This design was run with modified .lib files in place of the original ASAP7 PDK's. Gate delays, capacitances and power were changed (see the excerpt below), so these are not the results of the original ASAP7. The PDK's .lef, .gds and wire RC files are unchanged.

`src/rtl/alu_pkg.sv`:
```
// Shared opcode encoding and saturation bounds for the SIMD integer ALU pipe.
package alu_pkg;

  typedef enum logic [1:0] {
    OP_ADD = 2'b00,
    OP_SUB = 2'b01,
    OP_MUL = 2'b10,
    OP_MAC = 2'b11
  } alu_op_t;

  function automatic longint max_pos(input int dw);
    return (longint'(1) <<< (dw - 1)) - longint'(1);
  endfunction

  function automatic longint max_neg(input int dw);
    return -(longint'(1) <<< (dw - 1));
  endfunction

endpackage

```
`src/rtl/alu_integer_pipe_if.sv`:
```
// Operand/result bundle of the SIMD ALU pipe; valid/ready on both the input and output side.
interface alu_integer_pipe_if
  import alu_pkg::*;
#(
  parameter int DATA_WIDTH = 16,
  parameter int LANES      = 4
);

  logic                        in_valid;
  logic                        in_ready;
  alu_op_t                     opcode;
  logic [LANES*DATA_WIDTH-1:0] A;
  logic [LANES*DATA_WIDTH-1:0] B;
  logic                        acc_clr;
  logic                        out_valid;
  logic                        out_ready;
  logic [LANES*DATA_WIDTH-1:0] Out;
  logic [LANES-1:0]            V;
  logic [LANES-1:0]            N;
  logic [LANES-1:0]            Z;
  logic [LANES-1:0]            V_sticky;
  logic                        clr_sticky;

  modport master (
    output in_valid, opcode, A, B, acc_clr, out_ready, clr_sticky,
    input  in_ready, out_valid, Out, V, N, Z, V_sticky
  );

  modport slave (
    input  in_valid, opcode, A, B, acc_clr, out_ready, clr_sticky,
    output in_ready, out_valid, Out, V, N, Z, V_sticky
  );

endinterface

```
`src/rtl/alu_lane_sat.sv`:
```
// One ALU lane, purely combinational: full-precision op on the input side and an
// independent saturator fed from the stage-1 register.
module alu_lane_sat
  import alu_pkg::*;
#(
  parameter int DATA_WIDTH = 16
) (
  input  alu_op_t                       op_i,
  input  logic signed [DATA_WIDTH-1:0]  a_i,
  input  logic signed [DATA_WIDTH-1:0]  b_i,
  input  logic signed [DATA_WIDTH-1:0]  acc_i,
  output logic signed [2*DATA_WIDTH:0]  full_o,
  input  logic signed [2*DATA_WIDTH:0]  full_i,
  output logic signed [DATA_WIDTH-1:0]  sat_o,
  output logic                          v_o
);

  localparam int FW = 2 * DATA_WIDTH + 1;
  localparam logic signed [FW-1:0] MAX_P = FW'(max_pos(DATA_WIDTH));
  localparam logic signed [FW-1:0] MAX_N = FW'(max_neg(DATA_WIDTH));

  logic signed [FW-1:0] a_x;
  logic signed [FW-1:0] b_x;
  logic signed [FW-1:0] acc_x;
  logic signed [FW-1:0] prod;

  assign a_x   = {{(FW-DATA_WIDTH){a_i[DATA_WIDTH-1]}}, a_i};
  assign b_x   = {{(FW-DATA_WIDTH){b_i[DATA_WIDTH-1]}}, b_i};
  assign acc_x = {{(FW-DATA_WIDTH){acc_i[DATA_WIDTH-1]}}, acc_i};
  assign prod  = a_x * b_x;

  always_comb begin
    full_o = a_x + b_x;
    case (op_i)
      OP_ADD:  full_o = a_x + b_x;
      OP_SUB:  full_o = a_x - b_x;
      OP_MUL:  full_o = prod;
      OP_MAC:  full_o = acc_x + prod;
      default: full_o = a_x + b_x;
    endcase
  end

  // Bounds themselves are representable, so only strict excess clamps.
  always_comb begin
    sat_o = full_i[DATA_WIDTH-1:0];
    v_o   = 1'b0;
    if (full_i > MAX_P) begin
      sat_o = MAX_P[DATA_WIDTH-1:0];
      v_o   = 1'b1;
    end else if (full_i < MAX_N) begin
      sat_o = MAX_N[DATA_WIDTH-1:0];
      v_o   = 1'b1;
    end
  end

endmodule

```
`src/rtl/alu_integer_pipe.sv`:
```
// Two-stage SIMD integer ALU: S1 holds full-precision results, S2 the saturated Out and flags.
// Latency 2 cycles; the whole pipe stalls only when S2 is full and out_ready is low.
module alu_integer_pipe
  import alu_pkg::*;
#(
  parameter int DATA_WIDTH = 16,
  parameter int LANES      = 4
) (
  input  logic              clk,
  input  logic              rst,
  alu_integer_pipe_if.slave bus
);

  localparam int DW = DATA_WIDTH;
  localparam int FW = 2 * DW + 1;

  logic                         s1_vld_q, s1_vld_d;
  alu_op_t                      s1_op_q, s1_op_d;
  logic [LANES-1:0][FW-1:0]     s1_full_q, s1_full_d;
  logic [LANES-1:0][FW-1:0]     full;

  logic [LANES-1:0][DW-1:0]     acc_q, acc_d;
  logic [LANES-1:0][DW-1:0]     acc_fwd;
  logic [LANES-1:0][DW-1:0]     sat;
  logic [LANES-1:0]             sat_v;

  logic                         out_vld_q, out_vld_d;
  logic [LANES-1:0][DW-1:0]     out_q, out_d;
  logic [LANES-1:0]             v_q, v_d;
  logic [LANES-1:0]             n_q, n_d;
  logic [LANES-1:0]             z_q, z_d;
  logic [LANES-1:0]             stk_q, stk_d;

  logic                         s2_adv;
  logic                         s1_mv;
  logic                         in_rdy;
  logic                         accept;
  logic                         s1_mac;

  assign s2_adv = !out_vld_q || bus.out_ready;
  assign s1_mv  = s1_vld_q && s2_adv;
  assign in_rdy = !s1_vld_q || s2_adv;
  assign accept = bus.in_valid && in_rdy;
  assign s1_mac = s1_vld_q && (s1_op_q == OP_MAC);

  // A MAC in S1 commits its saturated value in the same edge that a new bundle is
  // accepted, so the incoming MAC must see that value rather than the stale register.
  assign acc_fwd = bus.acc_clr ? '0 : (s1_mac ? sat : acc_q);

  for (genvar g = 0; g < LANES; g++) begin : g_lane
    alu_lane_sat #(
      .DATA_WIDTH (DW)
    ) u_lane (
      .op_i   (bus.opcode),
      .a_i    (bus.A[g*DW +: DW]),
      .b_i    (bus.B[g*DW +: DW]),
      .acc_i  (acc_fwd[g]),
      .full_o (full[g]),
      .full_i (s1_full_q[g]),
      .sat_o  (sat[g]),
      .v_o    (sat_v[g])
    );
  end

  always_comb begin
    s1_vld_d  = s1_vld_q;
    s1_op_d   = s1_op_q;
    s1_full_d = s1_full_q;
    if (s1_mv) begin
      s1_vld_d = 1'b0;
    end
    if (accept) begin
      s1_vld_d  = 1'b1;
      s1_op_d   = bus.opcode;
      s1_full_d = full;
    end

    out_vld_d = s1_mv || (out_vld_q && !bus.out_ready);
    out_d     = out_q;
    v_d       = v_q;
    n_d       = n_q;
    z_d       = z_q;
    if (s1_mv) begin
      out_d = sat;
      v_d   = sat_v;
      for (int i = 0; i < LANES; i++) begin
        n_d[i] = sat[i][DW-1];
        z_d[i] = (sat[i] == '0);
      end
    end

    acc_d = acc_q;
    if (bus.acc_clr) begin
      acc_d = '0;
    end else if (s1_mv && s1_mac) begin
      acc_d = sat;
    end

    // A set arriving with the clear survives it.
    stk_d = (stk_q & ~{LANES{bus.clr_sticky}}) | (s1_mv ? sat_v : '0);
  end

  always_ff @(posedge clk) begin
    if (rst) begin
      s1_vld_q  <= 1'b0;
      s1_op_q   <= OP_ADD;
      s1_full_q <= '0;
      acc_q     <= '0;
      out_vld_q <= 1'b0;
      out_q     <= '0;
      v_q       <= '0;
      n_q       <= '0;
      z_q       <= '1;
      stk_q     <= '0;
    end else begin
      s1_vld_q  <= s1_vld_d;
      s1_op_q   <= s1_op_d;
      s1_full_q <= s1_full_d;
      acc_q     <= acc_d;
      out_vld_q <= out_vld_d;
      out_q     <= out_d;
      v_q       <= v_d;
      n_q       <= n_d;
      z_q       <= z_d;
      stk_q     <= stk_d;
    end
  end

  assign bus.in_ready  = in_rdy;
  assign bus.out_valid = out_vld_q;
  assign bus.Out       = out_q;
  assign bus.V         = v_q;
  assign bus.N         = n_q;
  assign bus.Z         = z_q;
  assign bus.V_sticky  = stk_q;

endmodule
```
`src/flat_wrapper.sv`:
```
// flat-port wrapper written by rule: the top's interface ports become plain ports
module alu_integer_pipe_flat import alu_pkg::*;
#(
  parameter int DATA_WIDTH = 16,
  parameter int LANES      = 4
)
  (clk, rst, bus_in_valid, bus_opcode, bus_A, bus_B, bus_acc_clr, bus_out_ready, bus_clr_sticky, bus_in_ready, bus_out_valid, bus_Out, bus_V, bus_N, bus_Z, bus_V_sticky);
  alu_integer_pipe_if #(.DATA_WIDTH(DATA_WIDTH), .LANES(LANES)) bus_i ();
  input  logic clk;
  input  logic rst;
  input wire logic [$bits(bus_i.in_valid)-1:0] bus_in_valid;
  input wire logic [$bits(bus_i.opcode)-1:0] bus_opcode;
  input wire logic [$bits(bus_i.A)-1:0] bus_A;
  input wire logic [$bits(bus_i.B)-1:0] bus_B;
  input wire logic [$bits(bus_i.acc_clr)-1:0] bus_acc_clr;
  input wire logic [$bits(bus_i.out_ready)-1:0] bus_out_ready;
  input wire logic [$bits(bus_i.clr_sticky)-1:0] bus_clr_sticky;
  output wire logic [$bits(bus_i.in_ready)-1:0] bus_in_ready;
  output wire logic [$bits(bus_i.out_valid)-1:0] bus_out_valid;
  output wire logic [$bits(bus_i.Out)-1:0] bus_Out;
  output wire logic [$bits(bus_i.V)-1:0] bus_V;
  output wire logic [$bits(bus_i.N)-1:0] bus_N;
  output wire logic [$bits(bus_i.Z)-1:0] bus_Z;
  output wire logic [$bits(bus_i.V_sticky)-1:0] bus_V_sticky;
  assign bus_i.in_valid = bus_in_valid;
  assign bus_i.opcode = bus_opcode;
  assign bus_i.A = bus_A;
  assign bus_i.B = bus_B;
  assign bus_i.acc_clr = bus_acc_clr;
  assign bus_i.out_ready = bus_out_ready;
  assign bus_i.clr_sticky = bus_clr_sticky;
  assign bus_in_ready = bus_i.in_ready;
  assign bus_out_valid = bus_i.out_valid;
  assign bus_Out = bus_i.Out;
  assign bus_V = bus_i.V;
  assign bus_N = bus_i.N;
  assign bus_Z = bus_i.Z;
  assign bus_V_sticky = bus_i.V_sticky;
  alu_integer_pipe #(.DATA_WIDTH(DATA_WIDTH), .LANES(LANES)) u_core (.clk(clk), .rst(rst), .bus(bus_i));
endmodule
```
`config.mk`:
```
export PLATFORM = asap7
export DESIGN_NAME = alu_integer_pipe_flat
export DESIGN_NICKNAME = d
export VERILOG_FILES = /design/src/rtl/alu_pkg.sv /design/src/rtl/alu_integer_pipe_if.sv /design/src/rtl/alu_lane_sat.sv /design/src/rtl/alu_integer_pipe.sv /design/src/flat_wrapper.sv
export SDC_FILE = /design/constraint.sdc
export NUM_CORES = 2
export LEC_CHECK = 0
export ABC_CLOCK_PERIOD_IN_PS = 5500
export BUFFER_PORTS_ARGS = -buffer_cell BUFx2_ASAP7_75t_R
export CAP_MARGIN = 20
export CORE_MARGIN = 3
export CORE_UTILIZATION = 30
export CORNER = WC
export CTS_BUF_LIST = BUFx8_ASAP7_75t_R
export CTS_CLUSTER_DIAMETER = 50
export DETAILED_ROUTE_END_ITERATION = 10
export GPL_TIMING_DRIVEN = 0
export SLEW_MARGIN = 25
export SYNTH_ARGS = -nofsm -noshare
export SYNTH_HDL_FRONTEND = slang
export SYNTH_SLANG_ARGS = --single-unit
export TNS_END_PERCENT = 1
export WC_NLDM_LIB_FILES = /design/modified/asap7sc7p5t_AO_RVT_SS_nldm_211120.lib /design/modified/asap7sc7p5t_INVBUF_RVT_SS_nldm_220122.lib /design/modified/asap7sc7p5t_OA_RVT_SS_nldm_211120.lib /design/modified/asap7sc7p5t_SIMPLE_RVT_SS_nldm_211120.lib /design/modified/asap7sc7p5t_SEQ_RVT_SS_nldm_220123.lib
```
`constraint.sdc`:
```
# times in ps, capacitances in fF
create_clock -name clk -period 5500 [get_ports clk]
set_input_delay 825 -clock clk [delete_from_list [all_inputs] [get_ports clk]]
set_output_delay 825 -clock clk [all_outputs]
set_load 2 [all_outputs]
```
`asap7_excerpts/config.mk`:
```
# Some lines of asap7/config.mk
# A value set with ?= is a default, which the design's own settings replace.
export DONT_USE_CELLS          = *x1p*_ASAP7* *xp*_ASAP7*
export DONT_USE_CELLS          += SDF* ICG*
export IO_PLACER_H             ?= M4
export IO_PLACER_V             ?= M5
export PLACE_DENSITY ?= 0.60
export MIN_ROUTING_LAYER       ?= M2
export MIN_CLK_ROUTING_LAYER   ?= M4
export MAX_ROUTING_LAYER       ?= M7
```
`asap7_excerpts/tech.lef`:
```
# Some lines of asap7/lef/asap7_tech_1x_201209.lef
LAYER M1
  TYPE ROUTING ;
  DIRECTION VERTICAL ;
  PITCH 0.036 ;
  WIDTH 0.018 ;
END M1
LAYER M2
  TYPE ROUTING ;
  DIRECTION HORIZONTAL ;
  WIDTH 0.018 ;
  PITCH 0.045 0.036 ;
END M2
LAYER M3
  TYPE ROUTING ;
  DIRECTION VERTICAL ;
  PITCH 0.036 ;
  WIDTH 0.018 ;
END M3
LAYER M4
  TYPE ROUTING ;
  DIRECTION HORIZONTAL ;
  PITCH 0.048 ;
  WIDTH 0.024 ;
END M4
LAYER M5
  TYPE ROUTING ;
  DIRECTION VERTICAL ;
  PITCH 0.048 ;
  WIDTH 0.024 ;
END M5
LAYER M6
  TYPE ROUTING ;
  DIRECTION HORIZONTAL ;
  PITCH 0.064 ;
  WIDTH 0.032 ;
END M6
LAYER M7
  TYPE ROUTING ;
  DIRECTION VERTICAL ;
  PITCH 0.064 ;
  WIDTH 0.032 ;
  TYPE ROUTING ;
  DIRECTION VERTICAL ;
END M7
# Some lines of asap7/lef/asap7sc7p5t_28_R_1x_220121a.lef
SITE asap7sc7p5t
  CLASS CORE ;
  SIZE 0.054 BY 0.270 ;
END asap7sc7p5t
```
`asap7_excerpts/setRC.tcl`:
```
# Some lines of asap7/setRC.tcl
# kohm/um and fF/um, for estimates until the routed wires are extracted.
set_layer_rc -layer M2 -resistance 4.62311E-02 -capacitance 1.84542E-01
set_layer_rc -layer M3 -resistance 3.63251E-02 -capacitance 1.53955E-01
set_layer_rc -layer M4 -resistance 2.03083E-02 -capacitance 1.89434E-01
set_layer_rc -layer M5 -resistance 1.93005E-02 -capacitance 1.71593E-01
set_layer_rc -layer M6 -resistance 1.18619E-02 -capacitance 1.76146E-01
set_layer_rc -layer M7 -resistance 1.25311E-02 -capacitance 1.47030E-01
set_wire_rc -signal -resistance 3.23151E-02 -capacitance 1.73323E-01
set_wire_rc -clock -resistance 5.13971E-02 -capacitance 1.44549E-01
```
`asap7_excerpts/modified/cells.lib`:
```
/* Modified .lib (not the original ASAP7 values) */
/* Excerpt of the modified library that the flow read. It holds, for a selection of cell families,
   the type with the most total area after synthesis. Some cells of the worst setup path after
   layout are included. Some of that path's arcs have their delay table, with only the index points
   near the path's slews and loads. Of an arc's conditions, only those that set its delay on the
   path are kept. The other tables are samples, cut to their first index points. Units and nominal
   conditions, the same in each file, are given once. Everything else is left out. */
/* /design/modified/asap7sc7p5t_AO_RVT_SS_nldm_211120.lib (modified) */
library (asap7sc7p5t_AO_RVT_SS_nldm_211120) {
  delay_model : table_lookup;
  capacitive_load_unit (1,ff);
  leakage_power_unit : "1pW";
  time_unit : "1ps";
  voltage_unit : "1V";
  input_threshold_pct_fall : 50;
  input_threshold_pct_rise : 50;
  nom_voltage : 0.63;
  output_threshold_pct_fall : 50;
  output_threshold_pct_rise : 50;
  slew_lower_threshold_pct_fall : 10;
  slew_lower_threshold_pct_rise : 10;
  slew_upper_threshold_pct_fall : 90;
  slew_upper_threshold_pct_rise : 90;
  lu_table_template (delay_template_7x7_x1) {
    variable_1 : input_net_transition;
    variable_2 : total_output_net_capacitance;
  }
  cell (AO21x1_ASAP7_75t_R) {
    area : 0.08748;
    leakage_power () {
      value : 973.298;
    }
    pin (Y) {
      direction : output;
      function : "(A1 * A2) + (B)";
      max_capacitance : 46.08;
      timing () {
        related_pin : "A2";
        timing_sense : positive_unate;
        timing_type : combinational;
        cell_rise (delay_template_7x7_x1) {
          index_1 ("10, 20, 40");
          index_2 ("0.72, 1.44");
          values ( \
            "38.1443, 45.8158", \
            "42.96, 50.6153", \
            "51.1569, 58.8831" \
          );
        }
      }
    }
    pin (A1) {
      direction : input;
      capacitance : 0.4682;
    }
    pin (A2) {
      direction : input;
      capacitance : 0.480709;
    }
    pin (B) {
      direction : input;
      capacitance : 0.481518;
    }
  }
}
/* /design/modified/asap7sc7p5t_INVBUF_RVT_SS_nldm_220122.lib (modified) */
library (asap7sc7p5t_INVBUF_RVT_SS_nldm_211120) {
  lu_table_template (delay_template_7x7_x1) {
    variable_1 : input_net_transition;
    variable_2 : total_output_net_capacitance;
  }
  cell (BUFx2_ASAP7_75t_R) {
    area : 0.0729;
    leakage_power () {
      value : 1565.3;
    }
    pin (Y) {
      direction : output;
      function : "A";
      max_capacitance : 92.16;
      timing () {
        related_pin : "A";
        timing_sense : positive_unate;
        timing_type : combinational;
        cell_rise (delay_template_7x7_x1) {
          index_1 ("5, 10, 20, 40, 80, 160");
          index_2 ("1.44, 2.88, 5.76, 11.52, 23.04, 46.08");
          values ( \
            "30.5089, 37.131, 49.2067, 72.5593, 118.77, 211.024", \
            "32.8803, 39.532, 51.4835, 74.9381, 121.049, 213.337", \
            "37.3712, 43.963, 56.0499, 79.4125, 125.664, 217.921", \
            "45.8775, 52.4949, 64.593, 87.8508, 134.114, 226.39", \
            "58.6169, 65.4206, 77.6773, 101.099, 147.21, 239.479", \
            "76.1635, 83.3835, 95.7334, 119.296, 165.398, 257.493" \
          );
        }
      }
    }
    pin (A) {
      direction : input;
      capacitance : 0.541955;
    }
  }
  cell (INVx1_ASAP7_75t_R) {
    area : 0.04374;
    leakage_power () {
      value : 381.865;
    }
    pin (Y) {
      direction : output;
      function : "!A";
      max_capacitance : 46.08;
      timing () {
        related_pin : "A";
        timing_sense : negative_unate;
        timing_type : combinational;
        cell_rise (delay_template_7x7_x1) {
          index_1 ("10, 20, 40, 80");
          index_2 ("1.44, 2.88");
          values ( \
            "13.6328, 21.3236", \
            "16.6239, 24.3319", \
            "22.2657, 30.6318", \
            "29.8812, 41.4369" \
          );
        }
      }
    }
    pin (A) {
      direction : input;
      capacitance : 0.630855;
    }
  }
}
/* /design/modified/asap7sc7p5t_OA_RVT_SS_nldm_211120.lib (modified) */
library (asap7sc7p5t_OA_RVT_SS_nldm_211120) {
  lu_table_template (delay_template_7x7_x1) {
    variable_1 : input_net_transition;
    variable_2 : total_output_net_capacitance;
  }
  cell (OA211x2_ASAP7_75t_R) {
    area : 0.11664;
    leakage_power () {
      value : 1818.22;
    }
    pin (Y) {
      direction : output;
      function : "(A1 * B * C) + (A2 * B * C)";
      max_capacitance : 92.16;
      timing () {
        related_pin : "B";
        timing_sense : positive_unate;
        timing_type : combinational;
        when : "(A1 * !A2 * C)";
        cell_rise (delay_template_7x7_x1) {
          index_1 ("20, 40");
          index_2 ("1.44, 2.88, 5.76");
          values ( \
            "51.9108, 59.7949, 73.0195", \
            "58.1827, 66.0425, 79.2555" \
          );
        }
      }
    }
    pin (A1) {
      direction : input;
      capacitance : 0.601849;
    }
    pin (A2) {
      direction : input;
      capacitance : 0.640266;
    }
    pin (B) {
      direction : input;
      capacitance : 0.485373;
    }
    pin (C) {
      direction : input;
      capacitance : 0.498957;
    }
  }
}
/* /design/modified/asap7sc7p5t_SIMPLE_RVT_SS_nldm_211120.lib (modified) */
library (asap7sc7p5t_SIMPLE_RVT_SS_nldm_211120) {
  lu_table_template (delay_template_7x7_x1) {
    variable_1 : input_net_transition;
    variable_2 : total_output_net_capacitance;
  }
  power_lut_template (power_template_7x7_x1) {
    variable_1 : input_transition_time;
    variable_2 : total_output_net_capacitance;
  }
  cell (AND2x2_ASAP7_75t_R) {
    area : 0.08748;
    leakage_power () {
      value : 1196.98;
    }
    pin (Y) {
      direction : output;
      function : "(A * B)";
      max_capacitance : 92.16;
      timing () {
        related_pin : "B";
        timing_sense : positive_unate;
        timing_type : combinational;
        cell_fall (delay_template_7x7_x1) {
          index_1 ("40, 80");
          index_2 ("1.44, 2.88, 5.76");
          values ( \
            "33.9551, 37.7853, 44.3322", \
            "43.2025, 47.3845, 54.1986" \
          );
        }
      }
      internal_power () {
        related_pin : "B";
        rise_power (power_template_7x7_x1) {
          index_1 ("5, 10");
          index_2 ("1.44, 2.88");
          values ( \
            "0.0777549, 0.0811429", \
            "0.076804, 0.0799674" \
          );
        }
      }
    }
    pin (A) {
      direction : input;
      capacitance : 0.528045;
    }
    pin (B) {
      direction : input;
      capacitance : 0.578658;
    }
  }
  cell (FAx1_ASAP7_75t_R) {
    area : 0.20412;
    leakage_power () {
      value : 2845.33;
    }
    pin (CON) {
      direction : output;
      function : "(!A * !B) + (!A * !CI) + (!B * !CI)";
      max_capacitance : 46.08;
      internal_power () {
        related_pin : "CI";
        when : "(!A * B)";
        rise_power (power_template_7x7_x1) {
          index_1 ("5, 10, 20");
          index_2 ("0.72, 1.44, 2.88");
          values ( \
            "0.0885767, 0.0888921, 0.0893074", \
            "0.0880367, 0.0885816, 0.0891005", \
            "0.0866651, 0.0873439, 0.0881707" \
          );
        }
      }
    }
    pin (SN) {
      direction : output;
      function : "(A * B * !CI) + (A * !B * CI) + (!A * B * CI) + (!A * !B * !CI)";
      max_capacitance : 46.08;
      timing () {
        related_pin : "B";
        timing_sense : positive_unate;
        timing_type : combinational;
        when : "(A * !CI)";
        cell_rise (delay_template_7x7_x1) {
          index_1 ("20, 40");
          index_2 ("1.44, 2.88, 5.76");
          values ( \
            "72.2773, 110.956, 187.258", \
            "78.4648, 117.139, 193.557" \
          );
        }
      }
    }
    pin (A) {
      direction : input;
      capacitance : 2.1354;
    }
    pin (B) {
      direction : input;
      capacitance : 2.33651;
    }
    pin (CI) {
      direction : input;
      capacitance : 1.77305;
    }
  }
  cell (NAND2x1_ASAP7_75t_R) {
    area : 0.08748;
    leakage_power () {
      value : 550.746;
    }
    pin (Y) {
      direction : output;
      function : "(!A) + (!B)";
      max_capacitance : 46.08;
      timing () {
        related_pin : "A";
        timing_sense : negative_unate;
        timing_type : combinational;
        cell_rise (delay_template_7x7_x1) {
          index_1 ("5, 10");
          index_2 ("0.72, 1.44, 2.88");
          values ( \
            "17.2097, 22.6666, 33.3506", \
            "19.1, 24.6038, 35.3321" \
          );
        }
      }
    }
    pin (A) {
      direction : input;
      capacitance : 1.10063;
    }
    pin (B) {
      direction : input;
      capacitance : 1.10009;
    }
  }
  cell (NOR2x1_ASAP7_75t_R) {
    area : 0.08748;
    leakage_power () {
      value : 1190.23;
    }
    pin (Y) {
      direction : output;
      function : "(!A * !B)";
      max_capacitance : 46.08;
      timing () {
        related_pin : "A";
        timing_sense : negative_unate;
        timing_type : combinational;
        cell_rise (delay_template_7x7_x1) {
          index_1 ("5, 10");
          index_2 ("0.72, 1.44");
          values ( \
            "12.5502, 16.7353", \
            "14.0191, 18.2353" \
          );
        }
      }
    }
    pin (A) {
      direction : input;
      capacitance : 1.03423;
    }
    pin (B) {
      direction : input;
      capacitance : 1.05122;
    }
  }
  cell (OR2x2_ASAP7_75t_R) {
    area : 0.08748;
    leakage_power () {
      value : 1106.17;
    }
    pin (Y) {
      direction : output;
      function : "(A) + (B)";
      max_capacitance : 92.16;
    }
    pin (A) {
      direction : input;
      capacitance : 0.454113;
    }
    pin (B) {
      direction : input;
      capacitance : 0.467348;
    }
  }
  cell (OR3x1_ASAP7_75t_R) {
    area : 0.08748;
    pin (Y) {
      direction : output;
      function : "(A) + (B) + (C)";
      max_capacitance : 46.08;
      timing () {
        related_pin : "C";
        timing_sense : positive_unate;
        timing_type : combinational;
        cell_fall (delay_template_7x7_x1) {
          index_1 ("10, 20, 40, 80");
          index_2 ("1.44, 2.88, 5.76");
          values ( \
            "55.7902, 65.9245, 83.2718", \
            "58.0281, 68.1399, 85.4784", \
            "62.133, 72.2103, 89.5915", \
            "68.9827, 79.3052, 96.8541" \
          );
        }
      }
    }
    pin (A) {
      direction : input;
      capacitance : 0.527212;
    }
    pin (B) {
      direction : input;
      capacitance : 0.490467;
    }
    pin (C) {
      direction : input;
      capacitance : 0.490967;
    }
  }
  cell (XNOR2x2_ASAP7_75t_R) {
    area : 0.16038;
    leakage_power () {
      value : 1836.78;
    }
    pin (Y) {
      direction : output;
      function : "(A * B) + (!A * !B)";
      max_capacitance : 92.16;
      internal_power () {
        related_pin : "B";
        when : "!A";
        rise_power (power_template_7x7_x1) {
          index_1 ("5, 10");
          index_2 ("1.44, 2.88");
          values ( \
            "0.345383, 0.350311", \
            "0.342223, 0.347047" \
          );
        }
      }
    }
    pin (A) {
      direction : input;
      capacitance : 1.08263;
    }
    pin (B) {
      direction : input;
      capacitance : 1.03055;
    }
  }
  cell (XOR2x2_ASAP7_75t_R) {
    area : 0.16038;
    pin (Y) {
      direction : output;
      function : "(A * !B) + (!A * B)";
      max_capacitance : 92.16;
      timing () {
        related_pin : "B";
        timing_sense : negative_unate;
        timing_type : combinational;
        when : "A";
        cell_rise (delay_template_7x7_x1) {
          index_1 ("40, 80, 160");
          index_2 ("1.44, 2.88");
          values ( \
            "88.7013, 97.5319", \
            "103.36, 112.169", \
            "124.093, 133.001" \
          );
        }
      }
    }
    pin (A) {
      direction : input;
      capacitance : 1.01671;
    }
    pin (B) {
      direction : input;
      capacitance : 1.08139;
    }
  }
}
/* /design/modified/asap7sc7p5t_SEQ_RVT_SS_nldm_220123.lib (modified) */
library (asap7sc7p5t_SEQ_RVT_SS_nldm_220123) {
  lu_table_template (delay_template_7x7) {
    variable_1 : input_net_transition;
    variable_2 : total_output_net_capacitance;
  }
  cell (DFFHQNx1_ASAP7_75t_R) {
    area : 0.2916;
    leakage_power () {
      value : 2046.36;
    }
    pin (QN) {
      direction : output;
      function : "IQN";
      max_capacitance : 46.08;
      timing () {
        related_pin : "CLK";
        timing_sense : non_unate;
        timing_type : rising_edge;
        cell_rise (delay_template_7x7) {
          index_1 ("5, 10");
          index_2 ("0.72, 1.44, 2.88");
          values ( \
            "95.073, 105.618, 122.885", \
            "97.5667, 108.104, 125.379" \
          );
        }
      }
    }
    pin (CLK) {
      direction : input;
      capacitance : 0.406441;
    }
    pin (D) {
      direction : input;
      capacitance : 0.477501;
    }
    ff (IQN,IQNN) {
      clocked_on : "CLK";
      next_state : "!D";
    }
  }
}
```
(results with the modified .lib)
# Use of the excerpt's cells after synthesis
[synth_cell_usage]
columns = ["cell", "n", "area_um2"]
rows = [
  ["FAx1", 936, 191.056],
  ["XNOR2x2", 626, 100.398],
  ["AND2x2", 1137, 99.465],
  ["DFFHQNx1", 276, 80.482],
  ["INVx1", 1794, 78.470],
  ["XOR2x2", 307, 49.237],
  ["NAND2x1", 481, 42.078],
  ["BUFx2", 552, 40.241],
  ["OA211x2", 312, 36.392],
  ["AO21x1", 350, 30.618],
  ["NOR2x1", 246, 21.520],
  ["OR2x2", 157, 13.734],
  ["OR3x1", 156, 13.647],
  ["other types (35)", 1647, 205.024],
  ["all cells", 8977, 1002.360],
]

# Worst setup path after layout, arc by arc
# With extracted wires. A load is pins plus wire; the timer also models wire resistance, so a delay can differ from the table's value at that load.
[layout_launch]
path_type = "in2reg"
port_arrival_ps = 825.0
[layout_path_arcs]
columns = ["cell", "arc", "edges", "input_wire_delay_ps", "in_slew_ps", "fanout", "load_fF", "cell_delay_ps"]
rows = [
  ["BUFx2", "A to Y", "rise to rise", 0.1, 0.2, 3, 4.54, 41.1],
  ["BUFx2", "A to Y", "rise to rise", 1.7, 50.0, 10, 11.59, 90.7],
  ["BUFx2", "A to Y", "rise to rise", 0.4, 114.6, 10, 10.96, 104.9],
  ["BUFx2", "A to Y", "rise to rise", 4.4, 112.1, 10, 8.98, 96.8],
  ["AND2x2", "A to Y", "rise to rise", 3.6, 93.3, 1, 1.82, 39.9],
  ["FAx1", "CI to SN", "rise to fall", 0.1, 19.4, 1, 0.98, 65.9],
  ["INVx1", "A to Y", "fall to rise", 0.1, 51.6, 1, 2.37, 30.5],
  ["FAx1", "B to SN", "rise to fall", 0.1, 38.7, 4, 3.11, 133.9],
  ["BUFx2", "A to Y", "fall to fall", 0.5, 146.2, 10, 6.44, 98.2],
  ["OR3x1", "A to Y", "fall to fall", 0.4, 55.3, 1, 0.82, 59.5],
  ["INVx1", "A to Y", "fall to rise", 0.1, 22.8, 1, 2.36, 22.3],
  ["FAx1", "B to SN", "rise to rise", 0.1, 33.1, 2, 2.13, 94.8],
  ["[9 not listed]", "n/a", "n/a", "n/a", "n/a", "n/a", "n/a", "n/a"],
  ["AO21x1", "A1 to Y", "rise to rise", 0.3, 35.6, 4, 5.07, 88.5],
  ["XNOR2x2", "B to Y", "rise to rise", 1.1, 119.0, 5, 3.94, 106.7],
  ["XNOR2x2", "B to Y", "rise to fall", 0.7, 58.8, 2, 1.70, 97.6],
  ["OR3x1", "C to Y", "fall to fall", 0.1, 31.0, 2, 1.45, 60.3],
  ["OA211x2", "A2 to Y", "fall to fall", 0.1, 29.4, 1, 1.09, 64.9],
  ["OA33x2", "A3 to Y", "fall to fall", 0.2, 26.9, 3, 2.83, 87.8],
  ["AND2x2", "B to Y", "fall to fall", 0.5, 42.8, 1, 0.90, 33.1],
  ["OA33x2", "A3 to Y", "fall to fall", 0.1, 10.8, 2, 2.16, 79.1],
  ["AO21x1", "A2 to Y", "fall to fall", 0.3, 38.7, 3, 2.58, 71.7],
  ["XOR2x2", "B to Y", "fall to rise", 0.3, 50.0, 1, 0.70, 87.8],
  ["AO21x1", "A2 to Y", "rise to rise", 0.1, 23.3, 1, 1.16, 48.9],
  ["OA211x2", "B to Y", "rise to rise", 0.2, 38.1, 1, 0.69, 53.5],
]
[layout_capture]
arrival_time_ps = 3238.4
required_time_ps = 5627.1
setup_slack_ps = 2388.7

(results with the modified .lib)
==> flow_summary_export.csv <==
group,metric,value,unit
routing,drc,0,
logic_synthesis,yosys.area.top_type,"FAx1",
outcome,outcome,"complete, no violations",
job,cap_violations,0,
sta,clock-skew-final,15.3,ps
logic_synthesis,synth-async-reset-ratio,0,
logic_synthesis,netlist_area,0.00100,mm2
logic_synthesis,synth.distinct_cells,48,
finish,stdcell_count,9937,
clock_network,ctsResizeCount,0,
worst_hold_path,worstHoldPathType,"reg2reg",
clock_network,clock_latency,166,ps
routing,wl,31800,um
logic_synthesis,ys_seq_area_frac,0.0803,
clock_network,postCtsSetupBuffers,0,
floorplanning,die_w,63.8,um
finish,post-route-util,0.316,
worst_setup_path,critPathLaunchType,"primary input",
floorplanning,std_cell_rows,213,
floorplanning,core_area,0.00332,mm2
routing,ant_nets,0,
floorplanning,start_util,0.302,
clock_network,hold_buffers,0,
clock_network,clock_sinks,276,
global_routing,overflow,0,
logic_synthesis,synthesis.nets,10000,
place,portBuffers,168,
finish,layout.nets,10300,
finish,drive_above_1_share,0.444,
place,post-place-cells,9834,
place,post-dp-hpwl,26200,um
global_routing,grt_pass1_vias,68600,
sta,hold_viol_final,0,
global_routing,grt_max_degree,13,
logic_synthesis,netlist_instances,8977,
sta,grt_setup_unrepaired,"false",
clock_network,cts_tree,"done",
worst_setup_path,slowest_stage,"FAx1",
sta,max_freq,321,MHz
floorplanning,pin_count,218,
clock_network,cts-htree-levels,2,
finish,diodes,0,
sta,finalCritPeriodShare,0.566,
logic_synthesis,yosysTopAreaCellShare,0.191,
clock_network,clk_pin_slew,29,ps
worst_setup_path,critPathMaxFanout,10,
global_routing,grt_usage,0.0910,
worst_setup_path,cpMostUsedCell,"BUFx2",
place,globalplace.congestion,0.644,
worst_setup_path,path_class,"in2reg",
logic_synthesis,synthTopCellsByCount,"INVx1 (1794), AND2x2 (1137), FAx1 (936), XNOR2x2 (626), BUFx2 (552)",
sta,finalSetupViolCount,0,
sta,relSlewSlack,0.261,
routing,wl_per_cell,3.20,um
logic_synthesis,synth-seq-cells,276,
sta,holdWs,132,ps
routing,drt_first_pass_iters,4,
floorplanning,die_area,0.00407,mm2
clock_network,clock_path_buffers,3,
sta,final-max-slew-violation-count,0,
clock_network,cts_made_buffers,35,
finish,n_fill_cell,16300,
worst_setup_path,crit_required,5627,ps
routing,via_count,78700,
logic_synthesis,syn-mean-instance-area,0.112,um2
finish,area.growth.synth_to_final,4.64,%
logic_synthesis,yosysWarnings,1,
logic_synthesis,synthTopCellsByArea,"FAx1 (19%), XNOR2x2 (10%), AND2x2 (9.9%), DFFHQNx1 (8.0%), INVx1 (7.8%)",
worst_setup_path,endpoint_kind,"register",
routing,vias_per_cell,7.92,
routing,first_iter_violations,1655,
worst_setup_path,worst_path_largest_cell_delay,179,ps
floorplanning,die_h,63.8,um
sta,worst_slew_pin_slew,236,ps
logic_synthesis,synthFlopType,"DFFHQNx1",
global_routing,grt_pass1_wl,44900,um
sta,setup_tns,0,ps
clock_network,root_buffer,"BUFx8",
logic_synthesis,synth.most_common_cell,"INVx1",
worst_setup_path,cp.arrival,3238,ps
sta,period_minus_slack,3111,ps
final cells by class:
| class | count | area, um2 | area share |
|---|---|---|---|
| clock inverter | 20 | 1.31 | 0.00125 |
| sequential | 276 | 80.5 | 0.0767 |
| buffer | 562 | 41.4 | 0.0395 |
| timing repair buffer | 259 | 19.5 | 0.0186 |
| tap | 641 | 18.7 | 0.0178 |
| clock buffer | 40 | 7.00 | 0.00667 |
| multi-input combinational | 6345 | 802 | 0.765 |
| inverter | 1794 | 78.5 | 0.0748 |
per-layer routing:
layer / track usage / vias to the layer above / wire [um]
M1: - / 26800 / -
M2: 0.207 / 46000 / 11200
M3: 0.184 / 5391 / 15300
M4: 0.0331 / 502 / 4340
M5: 0.0159 / 10 / 934
M6: 0.000543 / 0 / 22
M7: 0 / - / 0
worst paths after layout:
check / slack, ps / startpoint / cells after the start / end
min reg2reg: 132 / u_core.s1_full_q[52] / 1 / u_core.s1_full_q[52]
min: 132 / u_core.s1_full_q[52] / 1 / u_core.s1_full_q[52]
max: 2389 / bus_B[37] / 32 / u_core.s1_full_q[95]
max reg2reg: 3263 / u_core.s1_vld_q / 33 / u_core.s1_full_q[95]
cells by family after synthesis:
| family | after synthesis | share of synthesized area |
|---|---|---|
| buffers and inverters | 2356 | 0.120 |
| DFF | 276 | 0.0803 |
| xor gates and xnor gates | 939 | 0.150 |
| adders and majority gates | 1324 | 0.241 |
| AOI/OAI and AO/OA | 1432 | 0.169 |
| and+or+nand+nor | 2650 | 0.239 |
layout by cell type (no fill, tap or decap), types with 276 or more instances in the layout:
cell type and count:
FAx1 936, AND2x2 1137, MAJx2 388, INVx1 1799, NAND2x1 481, AO21x1 350, BUFx2 798, DFFHQNx1 276
OA211x2 312, XNOR2x2 626, XOR2x2 307
registers in the layout, summed over array words and instances, names as in the netlist:
register and count:
u_core.acc_q 64, u_core.bus.N 4, u_core.bus.Out 60, u_core.bus.V 4
u_core.bus.V_sticky 4, u_core.bus.Z 4, u_core.bus.out_valid 1, u_core.s1_full_q 132
u_core.s1_op_q 2, u_core.s1_vld_q 1
worst max-delay path: cells and delay by family:
kind / cells / cell delay, ps
AOI/OAI and AO/OA: 8 / 574
xor gates and xnor gates: 4 / 422
adders and majority gates: 4 / 474
buffers and inverters: 7 / 484
and+or+nand+nor: 9 / 441
per-stage QoR:
stage	area [um2]	setup WS (ps)
after floorplan	1000	2546
after global placement	1030	2230
after detailed placement	1040	2259
after CTS	1050	2434
after global routing	1050	2337
final	1050	2389
Power is not shown: default switching activity piles up to over one toggle a cycle in this logic, so the estimate is an artifact.
